File: config.mk
export PLATFORM = asap7
export DESIGN_NAME = permute_schedule_ctrl_flat
export DESIGN_NICKNAME = d
export VERILOG_FILES = /design/src/rtl/permute_schedule_if.sv /design/src/rtl/permute_schedule_ctrl.sv /design/src/flat_wrapper.sv
export SDC_FILE = /design/constraint.sdc
export NUM_CORES = 1
export LEC_CHECK = 0
export BUFFER_PORTS_ARGS = -buffer_cell BUFx2_ASAP7_75t_R
export CAP_MARGIN = 5
export CORE_ASPECT_RATIO = 0.9
export CORE_UTILIZATION = 35
export CORNER = WC
export CTS_BUF_LIST = BUFx4_ASAP7_75t_R
export DETAILED_ROUTE_END_ITERATION = 8
export GPL_ROUTABILITY_DRIVEN = 0
export GPL_TIMING_DRIVEN = 0
export PLACE_DENSITY_LB_ADDON = 0.3
export SLEW_MARGIN = 0
export SYNTH_ARGS = -nofsm -noshare
export SYNTH_HDL_FRONTEND = slang
export SYNTH_SLANG_ARGS = --single-unit
File: constraint.sdc
# times in ps, capacitances in fF
create_clock -name clk -period 481 [get_ports clk]
set_input_delay 48.1 -clock clk [delete_from_list [all_inputs] [get_ports clk]]
set_output_delay 48.1 -clock clk [all_outputs]
set_load 0.5 [all_outputs]
File: src/rtl/permute_schedule_if.sv
// Handshake/bus bundle between the encoder top, the permute sequencer and the reader.
// The pause signal exists only when PERMUTE_CTRL_PAUSE_EN is defined.
interface permute_schedule_if;
   logic       start;
   logic       abort;
`ifdef PERMUTE_CTRL_PAUSE_EN
   logic       pause;
`endif
   logic       ld;
   logic       en_cnt;
   logic [6:0] line_number;
   logic       wr_en;
   logic [4:0] wr_addr;
   logic       busy;
   logic       done;

   modport master (
      output start, abort,
`ifdef PERMUTE_CTRL_PAUSE_EN
      output pause,
`endif
      input  ld, en_cnt, line_number, wr_en, wr_addr, busy, done
   );

   modport slave (
      input  start, abort,
`ifdef PERMUTE_CTRL_PAUSE_EN
      input  pause,
`endif
      output ld, en_cnt, line_number, wr_en, wr_addr, busy, done
   );
endinterface

File: src/rtl/permute_schedule_ctrl.sv
// Permute-table sweep sequencer: LOAD / WAIT(LAT) / WRITE per line, then DONE.
// Optional freeze input enabled by PERMUTE_CTRL_PAUSE_EN.
module permute_schedule_ctrl #(
   parameter int LINES = 25,
   parameter int LAT   = 1
) (
   input logic            clk,
   input logic            rst,
   permute_schedule_if.slave bus
);

   typedef enum logic [2:0] {IDLE, LOAD, WAIT, WRITE, DONE} state_t;

   localparam logic [6:0] LAST     = 7'(LINES);
   localparam logic [3:0] CNT_INIT = (LAT > 0) ? 4'(LAT - 1) : 4'd0;

   state_t     state, nxt;
   logic [3:0] cnt, nxt_cnt;
   logic [6:0] line, nxt_line;
   logic       active;
   logic       strobe_ok;
`ifdef PERMUTE_CTRL_PAUSE_EN
   logic       held, nxt_held;
`endif

   assign active          = (state == LOAD) || (state == WAIT) || (state == WRITE);
   assign bus.line_number = line;

   always_comb begin
      nxt       = state;
      nxt_cnt   = cnt;
      nxt_line  = line;
      strobe_ok = 1'b1;
`ifdef PERMUTE_CTRL_PAUSE_EN
      nxt_held  = 1'b0;
`endif
      unique case (state)
         IDLE: begin
            if (bus.start) begin
               nxt      = LOAD;
               nxt_line = 7'd1;
            end
         end
         LOAD: begin
            nxt_cnt = CNT_INIT;
            nxt     = (LAT > 0) ? WAIT : WRITE;
         end
         WAIT: begin
            if (cnt == 4'd0) nxt = WRITE;
            else             nxt_cnt = cnt - 4'd1;
         end
         WRITE: begin
            if (line == LAST) begin
               nxt = DONE;
            end else begin
               nxt_line = line + 7'd1;
               nxt      = LOAD;
            end
         end
         DONE:    nxt = IDLE;
         default: nxt = IDLE;
      endcase
`ifdef PERMUTE_CTRL_PAUSE_EN
      // a strobe state left frozen is re-entered once so its strobe fires again
      if (active && bus.pause) begin
         nxt       = state;
         nxt_cnt   = cnt;
         nxt_line  = line;
         strobe_ok = 1'b0;
         nxt_held  = 1'b1;
      end else if (held && (state == LOAD || state == WRITE)) begin
         nxt      = state;
         nxt_cnt  = cnt;
         nxt_line = line;
      end
`endif
      if (active && bus.abort) begin
         nxt      = IDLE;
         nxt_cnt  = 4'd0;
         nxt_line = 7'd0;
`ifdef PERMUTE_CTRL_PAUSE_EN
         nxt_held = 1'b0;
`endif
      end
   end

   always_ff @(posedge clk or posedge rst) begin
      if (rst) begin
         state       <= IDLE;
         cnt         <= 4'd0;
         line        <= 7'd0;
         bus.ld      <= 1'b0;
         bus.wr_en   <= 1'b0;
         bus.wr_addr <= 5'd0;
         bus.en_cnt  <= 1'b0;
         bus.busy    <= 1'b0;
         bus.done    <= 1'b0;
`ifdef PERMUTE_CTRL_PAUSE_EN
         held        <= 1'b0;
`endif
      end else begin
         state      <= nxt;
         cnt        <= nxt_cnt;
         line       <= nxt_line;
         bus.ld     <= strobe_ok && (nxt == LOAD);
         bus.wr_en  <= strobe_ok && (nxt == WRITE);
         if (nxt == WRITE) bus.wr_addr <= 5'(nxt_line - 7'd1);
         bus.en_cnt <= (nxt == LOAD) || (nxt == WAIT) || (nxt == WRITE);
         bus.busy   <= (nxt != IDLE);
         bus.done   <= (nxt == DONE);
`ifdef PERMUTE_CTRL_PAUSE_EN
         held       <= nxt_held;
`endif
      end
   end

endmodule

File: src/flat_wrapper.sv
// flat-port wrapper written by rule: the top's interface ports become plain ports
module permute_schedule_ctrl_flat 
#(
   parameter int LINES = 25,
   parameter int LAT   = 1
)
  (clk, rst, bus_start, bus_abort, bus_ld, bus_en_cnt, bus_line_number, bus_wr_en, bus_wr_addr, bus_busy, bus_done);
  permute_schedule_if bus_i ();
  input logic clk;
  input logic rst;
  input wire logic [$bits(bus_i.start)-1:0] bus_start;
  input wire logic [$bits(bus_i.abort)-1:0] bus_abort;
  output wire logic [$bits(bus_i.ld)-1:0] bus_ld;
  output wire logic [$bits(bus_i.en_cnt)-1:0] bus_en_cnt;
  output wire logic [$bits(bus_i.line_number)-1:0] bus_line_number;
  output wire logic [$bits(bus_i.wr_en)-1:0] bus_wr_en;
  output wire logic [$bits(bus_i.wr_addr)-1:0] bus_wr_addr;
  output wire logic [$bits(bus_i.busy)-1:0] bus_busy;
  output wire logic [$bits(bus_i.done)-1:0] bus_done;
  assign bus_i.start = bus_start;
  assign bus_i.abort = bus_abort;
  assign bus_ld = bus_i.ld;
  assign bus_en_cnt = bus_i.en_cnt;
  assign bus_line_number = bus_i.line_number;
  assign bus_wr_en = bus_i.wr_en;
  assign bus_wr_addr = bus_i.wr_addr;
  assign bus_busy = bus_i.busy;
  assign bus_done = bus_i.done;
  permute_schedule_ctrl #(.LINES(LINES), .LAT(LAT)) u_core (.clk(clk), .rst(rst), .bus(bus_i));
endmodule
**After elaboration in Yosys (flattened, before gate mapping)**

Index checks and enable logic that the tools add are counted.

- Output and inout port bits: 17
- Bits in registers: 24
- Word-level logic and storage cells: 43

- $add $sub $neg: 3
- Equal/unequal tests: 9
- Mux-type cells: 12
- Reductions and logical operators: 10

Operators with widths:

| cell | number |
|---|---|
| 7-bit two-way mux | 3 |
| 7-bit case mux with 2 select lines | 1 |
| 3-bit by 2-bit == test with 1-bit output, second input constant | 4 |
| 3-bit two-way mux | 4 |
| 3-bit case mux with 4 select lines | 1 |
| 4-bit two-way mux | 2 |
| 4-bit case mux with 2 select lines | 1 |
| 7-bit by 1-bit adder with 7-bit output, second input constant | 1 |
| 7-bit by 5-bit == test with 1-bit output, second input constant | 1 |
| 3-bit by 1-bit == test with 1-bit output, second input constant | 2 |
| 3-bit nonzero test | 2 |
| 5-bit by 1-bit subtractor with 5-bit output, second input constant | 1 |
| 4-bit logical NOT | 1 |
| 1-bit logical OR | 4 |
| 4-bit by 1-bit subtractor with 4-bit output, second input constant | 1 |
| 3-bit == test, second input constant | 1 |
| 3-bit logical NOT | 1 |
| 3-bit inequality test, second input constant | 1 |
| 2-bit AND reduction | 1 |
| 1-bit logical AND | 1 |

**Longest topological paths before layout**

Gate-level depths: netlist (run 1).

- Depth in word-level cells: 8
- Gate-level depth with buffers: 10

**Worst setup path before layout (run 1)**

OpenSTA, ideal clock, no wires.

- Kind: register -> register
- Start point: register u_core.state[1]
- End point: register, netlist name u_core.bus.wr_addr[4]
- Data arrival time: 469.8 ps
- Period minus slack after synthesis: 480.3 ps
- Required time: 470.4 ps
- Path slack: 0.7 ps
- Cell stages (with the launch flop): 10
- Library setup time: 10.6 ps
- Path through: DFFASRHQNx1 BUFx6f AND2x2 OR3x1 BUFx4f OA211x2 BUFx6f OR4x1 OA211x2 BUFx6f

- Longest elaborated chain between the ends: 6

Ends and longest elaborated chain:

| element | RTL line | source |
|---|---|---|
| start, declared | permute_schedule_ctrl.sv:17 | `state_t state, nxt;` |
| start signal, assigned | permute_schedule_ctrl.sv:102 | `state <= nxt;` |
| 3-bit by 1-bit == test with 1-bit output or 3-bit by 2-bit == test with 1-bit output (tied branches) | permute_schedule_ctrl.sv:26 | `assign active = (state == LOAD) \|\| (state == WAIT) \|\| (state == WRITE);` |
| 1-bit logical OR (2 in a row) | permute_schedule_ctrl.sv:26 |  |
| 1-bit logical AND | permute_schedule_ctrl.sv:77 | `if (active && bus.abort) begin` |
| 7-bit two-way mux * | permute_schedule_ctrl.sv:77 |  |
| via u_core.nxt_line[3] | permute_schedule_ctrl.sv:19 | `logic [6:0] line, nxt_line;` |
| 5-bit by 1-bit subtractor with 5-bit output * | permute_schedule_ctrl.sv:107 | `if (nxt == WRITE) bus.wr_addr <= 5'(nxt_line - 7'd1);` |

Mark *: on every way through the listed nets, which the timed path passes. The rest lies on a longest branch.
A chain may end at the register's enable or synchronous reset.

**Worst setup path after layout (run 1)**

- Start point: register u_core.line[0] (netlist: u_core.bus.line_number[0])
- End point: register, netlist name u_core.bus.wr_addr[4]

- Longest elaborated chain between the ends: 5

Ends and longest elaborated chain:

| element | RTL line | source |
|---|---|---|
| start, declared | permute_schedule_ctrl.sv:19 |  |
| start signal, assigned | permute_schedule_ctrl.sv:104 | `line <= nxt_line;` |
| 7-bit by 1-bit adder with 7-bit output or 7-bit by 5-bit == test with 1-bit output (tied branches) | permute_schedule_ctrl.sv:56, permute_schedule_ctrl.sv:53 |  |
| 7-bit two-way mux or 3-bit two-way mux (tied branches) | permute_schedule_ctrl.sv:53 | `if (line == LAST) begin` |
| 7-bit case mux with 2 select lines or 3-bit case mux with 4 select lines (tied branches) | permute_schedule_ctrl.sv:37 | `unique case (state)` |
| 7-bit two-way mux or 3-bit two-way mux (tied branches) | permute_schedule_ctrl.sv:77 |  |
| 5-bit by 1-bit subtractor with 5-bit output or 3-bit by 2-bit == test with 1-bit output (tied branches) | permute_schedule_ctrl.sv:107 |  |

Parallel ways exist; a longest one is shown, timed or not.

==> reports/results.tsv, run 1 <==
stage	metric	value	unit
place	IO Port Bufs	20	
timing	Post-Route Skew	4.75	ps
clock_network	CTS H-tree depth	1	
place	Inst Count DP	247	
grt	total track usage	5.22	%
power	P_leak	264	nW
clock_network	Clock Latency Late Sink	77	ps
synth	sequential area share after synthesis	42.5	%
timing	post-route minimum period	471	ps
power	Sw Ratio	37.1	%
worst_setup_path	Worst EP required	561	ps
clock_network	cts bufs inserted	3	
worst_setup_path	Crit path buffers/inverters	1	
worst_setup_path	cell mode on critical path	OR4x1	
die	Die W	10.1	um
die	initial cell density of the core	36.5	%
worst_setup_path	WP data arrival	552	ps
worst_setup_path	R2R setup slack	10	ps
synth	asr flop ratio synth	100	%
clock_network	CTS Root Cell	BUFx4	
timing	f_max	2120	MHz
worst_setup_path	Crit path max-delay family	simple AND/OR/NAND/NOR gates	
grt	M4 GRT Util	2.34	%
die	I/O pin total	21	
worst_setup_path	Critical-path top delay cell	DFFASRHQNx1	
worst_hold_path	Hold WC Path Type	in2async	
grt	gr ovfl total	0	
timing	RSZ-0062 raised after global routing	false	
die	die height	9.26	um
synth	Synth Flop Type	DFFASRHQNx1	
routing	Vias	1463	
synth	FF+latch count, synth	23	
power	P_sw	0.0000834	W
synth	Synth cell types	33	
routing	drt drc	0	
worst_setup_path	critical path type	reg2reg	
grt	largest net degree at the start of global routing	24	
grt	gr busiest metal	M2	
worst_setup_path	CP endpoint kind	flip-flop	
power	Clk pwr share	10.3	%
power	Pwr Density	8500	nW/um2
synth	synthesized area	20.5	um2
worst_setup_path	max incr delay on CP	122	ps
synth	post-synth top area cell	DFFASRHQNx1	
routing	average wire per standard cell	1.40	um
synth	XOR/XNOR share of the synthesized area	2.35	%
finish	share of layout cells above drive strength 1	37.0	%
routing	Iteration-0 DRC Markers	46	
grt	GR M3 Demand/Resource	9.76	%
finish	Final Core Density	47.1	%
synth	Ys Warns	1	
synth	Mapped Cells	153	
finish	Area Overhead vs Synth	28.9	%
place	dpl hpwl	272	um
die	core area	56.1	um2
routing	Routed Antenna Nets	0	
synth	simple-gate share of the synthesized area	22.6	%
clock_network	clock sink count	23	
finish	fillers	325	
power	Seq pwr share	27.0	%
power	Pwr Total	0.000225	W
clock_network	TritonCTS clock tree	done	
finish	most frequent cells in the layout	BUFx2 (37), INVx1 (27), DFFASRHQNx1 (23), TIEHIx1 (23)	
run	max-cap violations	0	
synth	Synth area leaders	DFFASRHQNx1 (43%), INVx1 (6.2%), AO21x1 (6.0%)	
grt	M2 Usage GRT	11.9	%
synth	syn_area_per_cell	0.134	um2
grt	first-pass GRT wire length	622	um
finish	Final Instance Count excl. Fillers	268	
power	Logic pwr share	62.7	%
timing	Worst slew margin	69.1	%
finish	Reg area	8.72	um2
clock_network	clock-pin slew on the worst setup and hold paths	39	ps
synth	post-synthesis adder-cell area fraction	0	%
grt	number of global-route vias before repair	1385	
routing	DR vias/cell	5.46	
synth	largest family of logic cells by synthesized area	simple AND/OR/NAND/NOR gates	
timing	Hold Fails Final Rpt	0	
worst_setup_path	Startpoint Class	flip-flop	
routing	drt pass-1 iters	2	
synth	top-area cell type share of the netlist area	42.5	%
timing	Worst Max-Slew Pin Slew	98.9	ps
timing	final number of setup-violating endpoints	0	
timing	Final period util	98.0	%
clock_network	CTS max path bufs	2	
die	num rows	26	
finish	Antenna Cells	0	
finish	area of the multi-input gates	9.45	um2
timing	Max Slew Vio Count	0	
finish	commonest non-fill, non-tap cell in the layout	BUFx2	
worst_setup_path	cells along the critical path	OR2x2, OR4x1, AO221x1, AO21x2, OR4x1, OA211x2, BUFx6f	
finish	Final nets	221	
worst_setup_path	Critical Path Fanout Max	4	
die	die area	93.2	um2
synth	Compound-Gate Fraction of Synth Area	20.2	%
run_status	status	completed	
routing	wirelength, routed	374	um
power	Max IR drop VDD	2.12	mV
power	design internal power	0.000141	W
metal layers:
layer / vias up / wire, um / part of all wire, %
M7: - / 0 / 0
M5: 0 / 11 / 2.9
M3: 59 / 169 / 45
M6: 0 / 0 / 0
M4: 12 / 37 / 9.9
M1: 607 / - / -
M2: 785 / 155 / 41
kinds of logic (layout without fill, tap and decap cells):
family                 after synthesis  after routing
AND/OR/NAND/NOR                     49             49
XOR/XNOR                             3              3
buffers and inverters               40             81
other                                1             23
flip-flops                          23             23
AO/OA/AOI/OAI                       37             37
worst min-delay path, cell delays in order:
cell	delay, ps
BUFx2	23
BUFx2	26
INVx1	41
layout make-up:
| cell class | count | share of cell area [%] |
|---|---|---|
| clock buffer | 3 | 1.16 |
| tap | 52 | 5.74 |
| buffer | 9 | 3.97 |
| clock inverter | 1 | 0.221 |
| tie | 23 | 3.81 |
| multi-input combinational | 89 | 35.8 |
| timing repair buffer | 38 | 11.1 |
| sequential | 23 | 33.0 |
| inverter | 30 | 5.24 |
path summary, 6_finish.rpt:
kind	end	cells after the start	startpoint
max	u_core.bus.wr_addr[4]$_DFFE_PP0P_	7	u_core.bus.line_number[0]$_DFF_PP0_
max in group asynchronous	u_core.bus.line_number[6]$_DFFE_PP0P_	4	rst
min	u_core.bus.wr_en$_DFF_PP0_	3	rst
min in group clk	u_core.state[1]$_DFF_PP0_	3	bus_abort
min reg2reg	u_core.cnt[3]$_DFFE_PP0P_	1	u_core.cnt[3]$_DFFE_PP0P_
max reg2reg	u_core.bus.wr_addr[4]$_DFFE_PP0P_	7	u_core.bus.line_number[0]$_DFF_PP0_
state kept, by name, summed over array words and instances (netlist names):
signal,count
u_core.bus.line_number,7
u_core.bus.done,1
u_core.bus.en_cnt,1
u_core.cnt,4
u_core.bus.ld,1
u_core.bus.busy,1
u_core.state,2
u_core.bus.wr_en,1
u_core.bus.wr_addr,5
power by group through the flow:
stage | combinational [W] | sequential [W] | clock [W]
5_1_grt | 0.000148 | 0.0000614 | 0.0000249
6_report | 0.000141 | 0.0000606 | 0.0000231
3_5_place_dp | 0.000123 | 0.0000625 | 0
2_1_floorplan | 0.000104 | 0.0000616 | 0
4_1_cts | 0.000135 | 0.0000607 | 0.0000235
3_3_place_gp | 0.000122 | 0.0000625 | 0
what timing repair did:
| item | 4_1_cts | 5_1_grt |
|---|---|---|
| endpoints found under the setup margin | 1 | 1 |
| pin swaps | 0 | 5 |
| setup buffers | 11 | 4 |
| resized for setup | 4 | 3 |
| hold endpoints to repair | 0 | 5 |
| hold buffers | 0 | 1 |
stage by stage:
step | setup TNS, ps | hold slack, ps | cell area, um2 | worst slack [ps]
global route | 0 | 10.1 | 26.4 | 0.431
floorplan | 0 | 71.5 | 21.5 | 0.652
global placement | -27.8 | 82.6 | 24.4 | -27.8
CTS | 0 | 17.3 | 25.7 | 2.84
detailed placement | -21.3 | 82.4 | 24.4 | -21.3
finish | 0 | 8.23 | 26.4 | 9.71
cell usage after synthesis, types with 2 or more instances:
library cell	number
BUFx2	3
AND5x1	2
NOR2x1	4
BUFx4f	2
OR4x1	3
AO21x1	14
BUFx6f	4
AND4x1	3
NAND3x1	2
OA211x2	3
AND3x1	7
DFFASRHQNx1	23
AOI21x1	2
NAND2x1	13
OA21x2	7
INVx1	29
OR2x2	5
AO32x1	2
AND2x2	3
XNOR2x2	2
OR3x1	5
OAI21x1	4
No activity file was read; power rests on OpenSTA's default activity.
==> inputs of run 2 (changes only) <==
Settings changed: RECOVER_POWER set to 100.
==> run 2 against run 1 <==
Effect of this change:
- sequential share of layout area up 0.46 points
- largest power group unchanged
- flip-flop and latch count unchanged
- register-to-register slack about the same
- setup slack worse by 0.35 ps
- critical path type unchanged
- cell count unchanged
- highest routed layer unchanged
- global-route usage unchanged
- maximum frequency about the same
- critical endpoint unchanged
- first-iteration DRC count down 26%
- utilization down 0.65 points
- clock-buffer cell count unchanged
==> reports/results.tsv, run 2 (synthesis results as in run 1) <==
stage	metric	value	unit	change
finish	share of layout cells above drive strength 1	36.1	%	was 37.0%
routing	average wire per standard cell	1.41	um	was 1.40 um
finish	Area Overhead vs Synth	27.1	%	was 28.9%
clock_network	CTS max path bufs	2		unchanged
finish	Final Core Density	46.4	%	was 47.1%
timing	post-route minimum period	472	ps	was 471 ps
routing	WL M2	157	um	was 155 um
die	die area	93.2	um2	unchanged
run_status	status	completed		unchanged
die	num rows	26		unchanged
finish	most frequent cells in the layout	BUFx2 (41), INVx1 (27), DFFASRHQNx1 (23), TIEHIx1 (23)		was BUFx2 (37), INVx1 (27), DFFASRHQNx1 (23), TIEHIx1 (23)
grt	M4 GRT Util	2.34	%	unchanged
clock_network	clock sink count	23		unchanged
clock_network	CTS H-tree depth	1		unchanged
die	die height	9.26	um	unchanged
die	I/O pin total	21		unchanged
die	initial cell density of the core	36.5	%	unchanged
grt	first-pass GRT wire length	622	um	unchanged
timing	Worst Max-Slew Pin Slew	88.6	ps	was 98.9 ps
worst_setup_path	Startpoint Class	flip-flop		unchanged
worst_setup_path	Critical Path Fanout Max	4		unchanged
timing	Final period util	98.1	%	was 98.0%
worst_setup_path	R2R setup slack	9	ps	was 10 ps
timing	f_max	2120	MHz	about the same
power	Max IR drop VDD	2.11	mV	was 2.12 mV
finish	Reg area	8.72	um2	unchanged
worst_setup_path	Worst EP required	561	ps	about the same
power	P_leak	257	nW	was 264 nW
die	Die W	10.1	um	unchanged
timing	RSZ-0062 raised after global routing	false		unchanged
grt	GR M3 Demand/Resource	9.76	%	unchanged
worst_setup_path	r2r worst-path depth	7		unchanged
place	dpl hpwl	272	um	unchanged
timing	Worst slew margin	72.3	%	was 69.1%
finish	area of the multi-input gates	9.26	um2	was 9.45 um2
timing	WHS	4.84	ps	was 8.23 ps
worst_setup_path	CP endpoint kind	flip-flop		unchanged
finish	fillers	330		was 325
timing	final number of setup-violating endpoints	0		unchanged
routing	drt drc	0		unchanged
power	Pwr Total	0.000223	W	was 0.000225 W
run	max-cap violations	0		unchanged
clock_network	clock-pin slew on the worst setup and hold paths	39	ps	about the same
clock_network	Clock Latency Late Sink	77	ps	about the same
finish	commonest non-fill, non-tap cell in the layout	BUFx2		unchanged
routing	Vias	1463		unchanged
place	IO Port Bufs	20		unchanged
routing	Iteration-0 DRC Markers	34		was 46
grt	number of global-route vias before repair	1385		unchanged
grt	gr ovfl total	0		unchanged
routing	drt pass-1 iters	2		unchanged
routing	M4 routed WL	35	um	was 37 um
grt	gr busiest metal	M2		unchanged
clock_network	TritonCTS clock tree	done		unchanged
finish	max FFs per register	7		unchanged
grt	largest net degree at the start of global routing	24		unchanged
timing	Max Slew Vio Count	0		unchanged
worst_setup_path	Worst R2R Start	u_core.bus.line_number[0]$_DFF_PP0_		unchanged
routing	wirelength, routed	377	um	was 374 um
routing	Routed Antenna Nets	0		unchanged
timing	Post-Route Skew	4.61	ps	was 4.75 ps
timing	Hold Fails Final Rpt	0		unchanged
power	Pwr Density	8550	nW/um2	was 8500 nW/um2
clock_network	CTS Root Cell	BUFx4		unchanged
clock_network	cts bufs inserted	3		unchanged
finish	Antenna Cells	0		unchanged
finish	Final nets	221		unchanged
routing	DR vias/cell	5.46		unchanged
worst_hold_path	Hold WC Path Type	in2async		unchanged
grt	total track usage	5.22	%	unchanged
routing	M3 wire len	173	um	was 169 um
die	core area	56.1	um2	unchanged
grt	M2 Usage GRT	11.9	%	unchanged
worst_setup_path	critical path type	reg2reg		unchanged
worst_setup_path	WP data arrival	552	ps	about the same
worst_setup_path	Worst R2R End	u_core.bus.wr_addr[4]$_DFFE_PP0P_		unchanged
run 2: changes by cell type in the layout (fill, tap and decap cells not counted):
cell,previous run,this run
AND5x2,1,0
AND4x2,1,0
AND4x1,3,4
BUFx3,2,0
BUFx2,37,41
BUFx6f,6,4
AND5x1,1,2
run 2: cell type report:
class	count	share of cell area (%)
Buffer	9	3.97
Clock buffer	3	1.18
Clock inverter	1	0.224
Inverter	30	5.32
Multi-Input combinational cell	89	35.5
Sequential cell	23	33.5
Tap cell	52	5.82
Tie cell	23	3.86
Timing Repair Buffer	38	10.6
run 2: worst max path at each step:
| stage | slack [ps] | startpoint | cells past startpoint | end |
|---|---|---|---|---|
| finish | 9 | u_core.bus.line_number[0]$_DFF_PP0_ | 7 | u_core.bus.wr_addr[4]$_DFFE_PP0P_ |
| global route | 0.4 | u_core.bus.line_number[0]$_DFF_PP0_ | 7 | u_core.bus.wr_addr[4]$_DFFE_PP0P_ |
| CTS | 3 | u_core.state[0]$_DFF_PP0_ | 9 | u_core.bus.wr_addr[4]$_DFFE_PP0P_ |
| detailed placement | -21 | u_core.bus.line_number[0]$_DFF_PP0_ | 8 | u_core.bus.wr_addr[4]$_DFFE_PP0P_ |
| global placement | -28 | u_core.bus.line_number[0]$_DFF_PP0_ | 8 | u_core.bus.wr_addr[4]$_DFFE_PP0P_ |
| floorplan | 0.7 | u_core.state[1]$_DFF_PP0_ | 9 | u_core.bus.wr_addr[4]$_DFFE_PP0P_ |
run 2: through the flow:
stage / instance area [um2] / std cells / worst slack (ps) / setup TNS, ps
after floorplan: 21.5 / 175 / 0.652 / 0
after global placement: 24.4 / 247 / -27.8 / -27.8
after detailed placement: 24.4 / 247 / -21.3 / -21.3
after CTS: 25.7 / 262 / 2.84 / 0
after global routing: 26.1 / 268 / 0.408 / 0
final: 26.1 / 268 / 9.35 / 0
run 2: per-layer routing:
layer	up-vias	part of all wire, %
M7	-	0
M6	0	0
M4	12	9.3
M1	607	-
M3	60	46
M5	0	2.9
M2	784	42
run 2: report_power, final:
group	internal [W]	switching [W]
Sequential	0.0000536	0.00000696
Combinational	0.0000768	0.0000621
Clock	0.00000929	0.0000137
Total	0.000140	0.0000827
run 2: timing repair:
action,CTS,global route
pin swaps,0,5
gates resized for setup,4,3
hold endpoints to repair,0,5
hold buffers,0,1
setup buffers,11,4
gates cloned,0,0
endpoints found under the setup margin,1,1
run 2: worst max-delay path, cell delays in order (launching register included):
cell	delay [ps]
DFFASRHQNx1	122
OR2x2	54
OR4x1	59
AO221x1	51
AO21x2	47
OR4x1	58
OA211x2	56
BUFx6f	27
==> inputs of run 3 (changes only) <==
Settings changed: BUFFER_PORTS_ARGS -buffer_cell BUFx2_ASAP7_75t_R to -buffer_cell BUFx3_ASAP7_75t_R, SLEW_MARGIN 0 to unset.
==> run 3 against run 2 <==
Effect of this change:
- die area did not move
- flip-flop and latch count did not move
- clock power barely moved
- critical path depth did not move
- first-iteration DRC count rose by 21%
- clock-buffer cell count did not move
- utilization rose by 0.23 points
- sequential power barely moved
- maximum frequency rose by 0.86%
- global-route usage barely moved
==> reports/results.tsv, run 3 (synthesis results as in run 1) <==
stage	metric	value	unit	change
routing	drt drc	0		unchanged
finish	most frequent cells in the layout	BUFx2 (38), INVx1 (28), DFFASRHQNx1 (23), TIEHIx1 (23)		was BUFx2 (41), INVx1 (27), DFFASRHQNx1 (23), TIEHIx1 (23)
clock_network	Clock Latency Late Sink	77	ps	about the same
power	Sw Ratio	37.1	%	about the same
worst_setup_path	Critical Path Fanout Max	4		unchanged
clock_network	TritonCTS clock tree	done		unchanged
place	IO Port Bufs	20		unchanged
worst_setup_path	R2R setup slack	13	ps	was 9 ps
place	Inst Count DP	247		unchanged
power	Pwr Density	8560	nW/um2	was 8550 nW/um2
finish	Antenna Cells	0		unchanged
finish	Final Cell Area	26.2	um2	was 26.1 um2
routing	drt pass-1 iters	4		was 2
worst_setup_path	Worst R2R End	u_core.bus.wr_addr[4]$_DFFE_PP0P_		unchanged
power	Pwr Total	0.000224	W	was 0.000223 W
worst_setup_path	critical path type	reg2reg		unchanged
worst_hold_path	Worst Hold Depth	3		
die	die height	9.26	um	unchanged
worst_hold_path	hold path startpoint	bus_abort		
worst_setup_path	WP data arrival	548	ps	was 552 ps
die	core area	56.1	um2	unchanged
grt	number of global-route vias before repair	1365		was 1,385
timing	final worst slack	13.4	ps	was 9.35 ps
worst_setup_path	Worst R2R Start	u_core.bus.line_number[0]$_DFF_PP0_		unchanged
routing	Vias	1489		was 1,463
timing	Max Slew Vio Count	0		unchanged
clock_network	CTS H-tree depth	1		unchanged
power	P_leak	261	nW	was 257 nW
place	Placed Area	24.7	um2	was 24.4 um2
die	I/O pin total	21		unchanged
finish	share of layout cells above drive strength 1	36.4	%	was 36.1%
grt	first-pass GRT wire length	629	um	was 622 um
clock_network	clock-pin slew on the worst setup and hold paths	39	ps	about the same
timing	Final period util	97.2	%	was 98.1%
power	Seq pwr share	27.0	%	was 27.2%
worst_hold_path	Hold WC Path Type	in2reg		was in2async
clock_network	CTS Root Cell	BUFx4		unchanged
timing	Post-Route Skew	4.15	ps	was 4.61 ps
routing	Routed Antenna Nets	0		unchanged
grt	largest net degree at the start of global routing	24		unchanged
timing	final number of setup-violating endpoints	0		unchanged
routing	wirelength, routed	374	um	was 377 um
power	Max IR drop VDD	1.93	mV	was 2.11 mV
timing	Hold Fails Final Rpt	0		unchanged
finish	commonest non-fill, non-tap cell in the layout	BUFx2		unchanged
timing	post-route minimum period	468	ps	was 472 ps
timing	Worst slew margin	66.0	%	was 72.3%
timing	Worst Max-Slew Pin Slew	109	ps	was 88.6 ps
die	Die W	10.1	um	unchanged
grt	total track usage	5.20	%	was 5.22%
finish	Final nets	222		was 221
clock_network	clock sink count	23		unchanged
clock_network	CTS max path bufs	2		unchanged
worst_setup_path	r2r worst-path depth	7		unchanged
power	Logic pwr share	62.6	%	was 62.5%
routing	Iteration-0 DRC Markers	41		was 34
worst_setup_path	Startpoint Class	flip-flop		unchanged
power	P_sw	0.0000832	W	was 0.0000827 W
routing	DR vias/cell	5.54		was 5.46
die	die area	93.2	um2	unchanged
worst_hold_path	WHS Endpoint	u_core.state[1]$_DFF_PP0_		
clock_network	cts bufs inserted	3		unchanged
routing	average wire per standard cell	1.39	um	was 1.41 um
place	dpl hpwl	266	um	was 272 um
timing	TNS Setup	0	ps	unchanged
finish	max FFs per register	7		unchanged
power	design internal power	0.000141	W	was 0.000140 W
power	Clk pwr share	10.4	%	was 10.3%
run	max-cap violations	0		unchanged
die	num rows	26		unchanged
finish	Final Instance Count excl. Fillers	269		was 268
worst_setup_path	CP endpoint kind	flip-flop		unchanged
place	worst slack, placed	-21.5	ps	was -21.3 ps
grt	gr ovfl total	0		unchanged
run_status	status	completed		unchanged
worst_setup_path	Worst EP required	561	ps	about the same
timing	f_max	2140	MHz	was 2120 MHz
finish	Area Overhead vs Synth	27.7	%	was 27.1%
die	initial cell density of the core	36.5	%	unchanged
-- run 3: changes by cell type in the layout (fill, tap and decap cells not counted), sizes merged --
cell / previous run / this run
BUF: 50 / 51
-- run 3: power by group through the flow --
| stage | logic [W] | clock network (W) | registers, W |
|---|---|---|---|
| 2_1_floorplan | 0.000104 | 0 | 0.0000616 |
| 3_3_place_gp | 0.000126 | 0 | 0.0000625 |
| 3_5_place_dp | 0.000126 | 0 | 0.0000626 |
| 4_1_cts | 0.000139 | 0.0000239 | 0.0000607 |
| 5_1_grt | 0.000148 | 0.0000248 | 0.0000612 |
| 6_report | 0.000140 | 0.0000233 | 0.0000605 |
-- run 3: routing by layer --
layer	part of all wire [%]	vias to the layer above	track usage (%)	wire, um
M7	0	-	0	0
M6	0	0	0	0
M5	2.4	0	1.26	9
M4	12	13	2.56	46
M3	46	77	9.72	172
M2	39	790	12.0	146
M1	-	609	-	-
-- run 3: timing repair --
action / 4_1_cts / 5_1_grt
pin swaps: 1 / 5
setup endpoints to repair: 1 / 1
endpoints found under the hold margin: 0 / 7
gates resized for setup: 4 / 1
hold buffers: 0 / 1
setup buffers: 12 / 4
-- run 3: worst max-delay path by stage --
stage	startpoint	end	cells after the start
floorplan	u_core.state[1]$_DFF_PP0_	u_core.bus.wr_addr[4]$_DFFE_PP0P_	9
global placement	u_core.bus.line_number[0]$_DFF_PP0_	u_core.bus.wr_addr[4]$_DFFE_PP0P_	8
detailed placement	u_core.bus.line_number[0]$_DFF_PP0_	u_core.bus.wr_addr[4]$_DFFE_PP0P_	8
CTS	u_core.state[0]$_DFF_PP0_	u_core.bus.wr_addr[4]$_DFFE_PP0P_	9
global route	u_core.bus.line_number[0]$_DFF_PP0_	u_core.bus.wr_addr[4]$_DFFE_PP0P_	7
finish	u_core.bus.line_number[0]$_DFF_PP0_	u_core.bus.wr_addr[4]$_DFFE_PP0P_	7
-- run 3: critical path: stages (launching register included) --
cell         delay [ps]
DFFASRHQNx1         121
OR2x2                54
OR4x1                58
AO221x1              50
AO21x2               46
OR4x1                58
OA211x2              56
BUFx6f               27
-- run 3: cell type report --
type,instances,area [um2]
Timing Repair Buffer,39,2.90
Buffer,9,1.04
Sequential cell,23,8.72
Tap cell,52,1.52
Clock inverter,1,0.0583
Fill cell,319,29.9
Multi-Input combinational cell,89,9.27
Tie cell,23,1.01
Inverter,30,1.37
Clock buffer,3,0.306
-- run 3: stage by stage --
| stage | util [%] | hold slack, ps |
|---|---|---|
| 2_1_floorplan | - | 71.5 |
| 3_3_place_gp | 44.1 | 82.3 |
| 5_1_grt | 46.7 | 12.8 |
| 3_5_place_dp | 44.1 | 83.1 |
| 4_1_cts | 46.4 | 11.4 |
| 6_report | 46.7 | 11.1 |
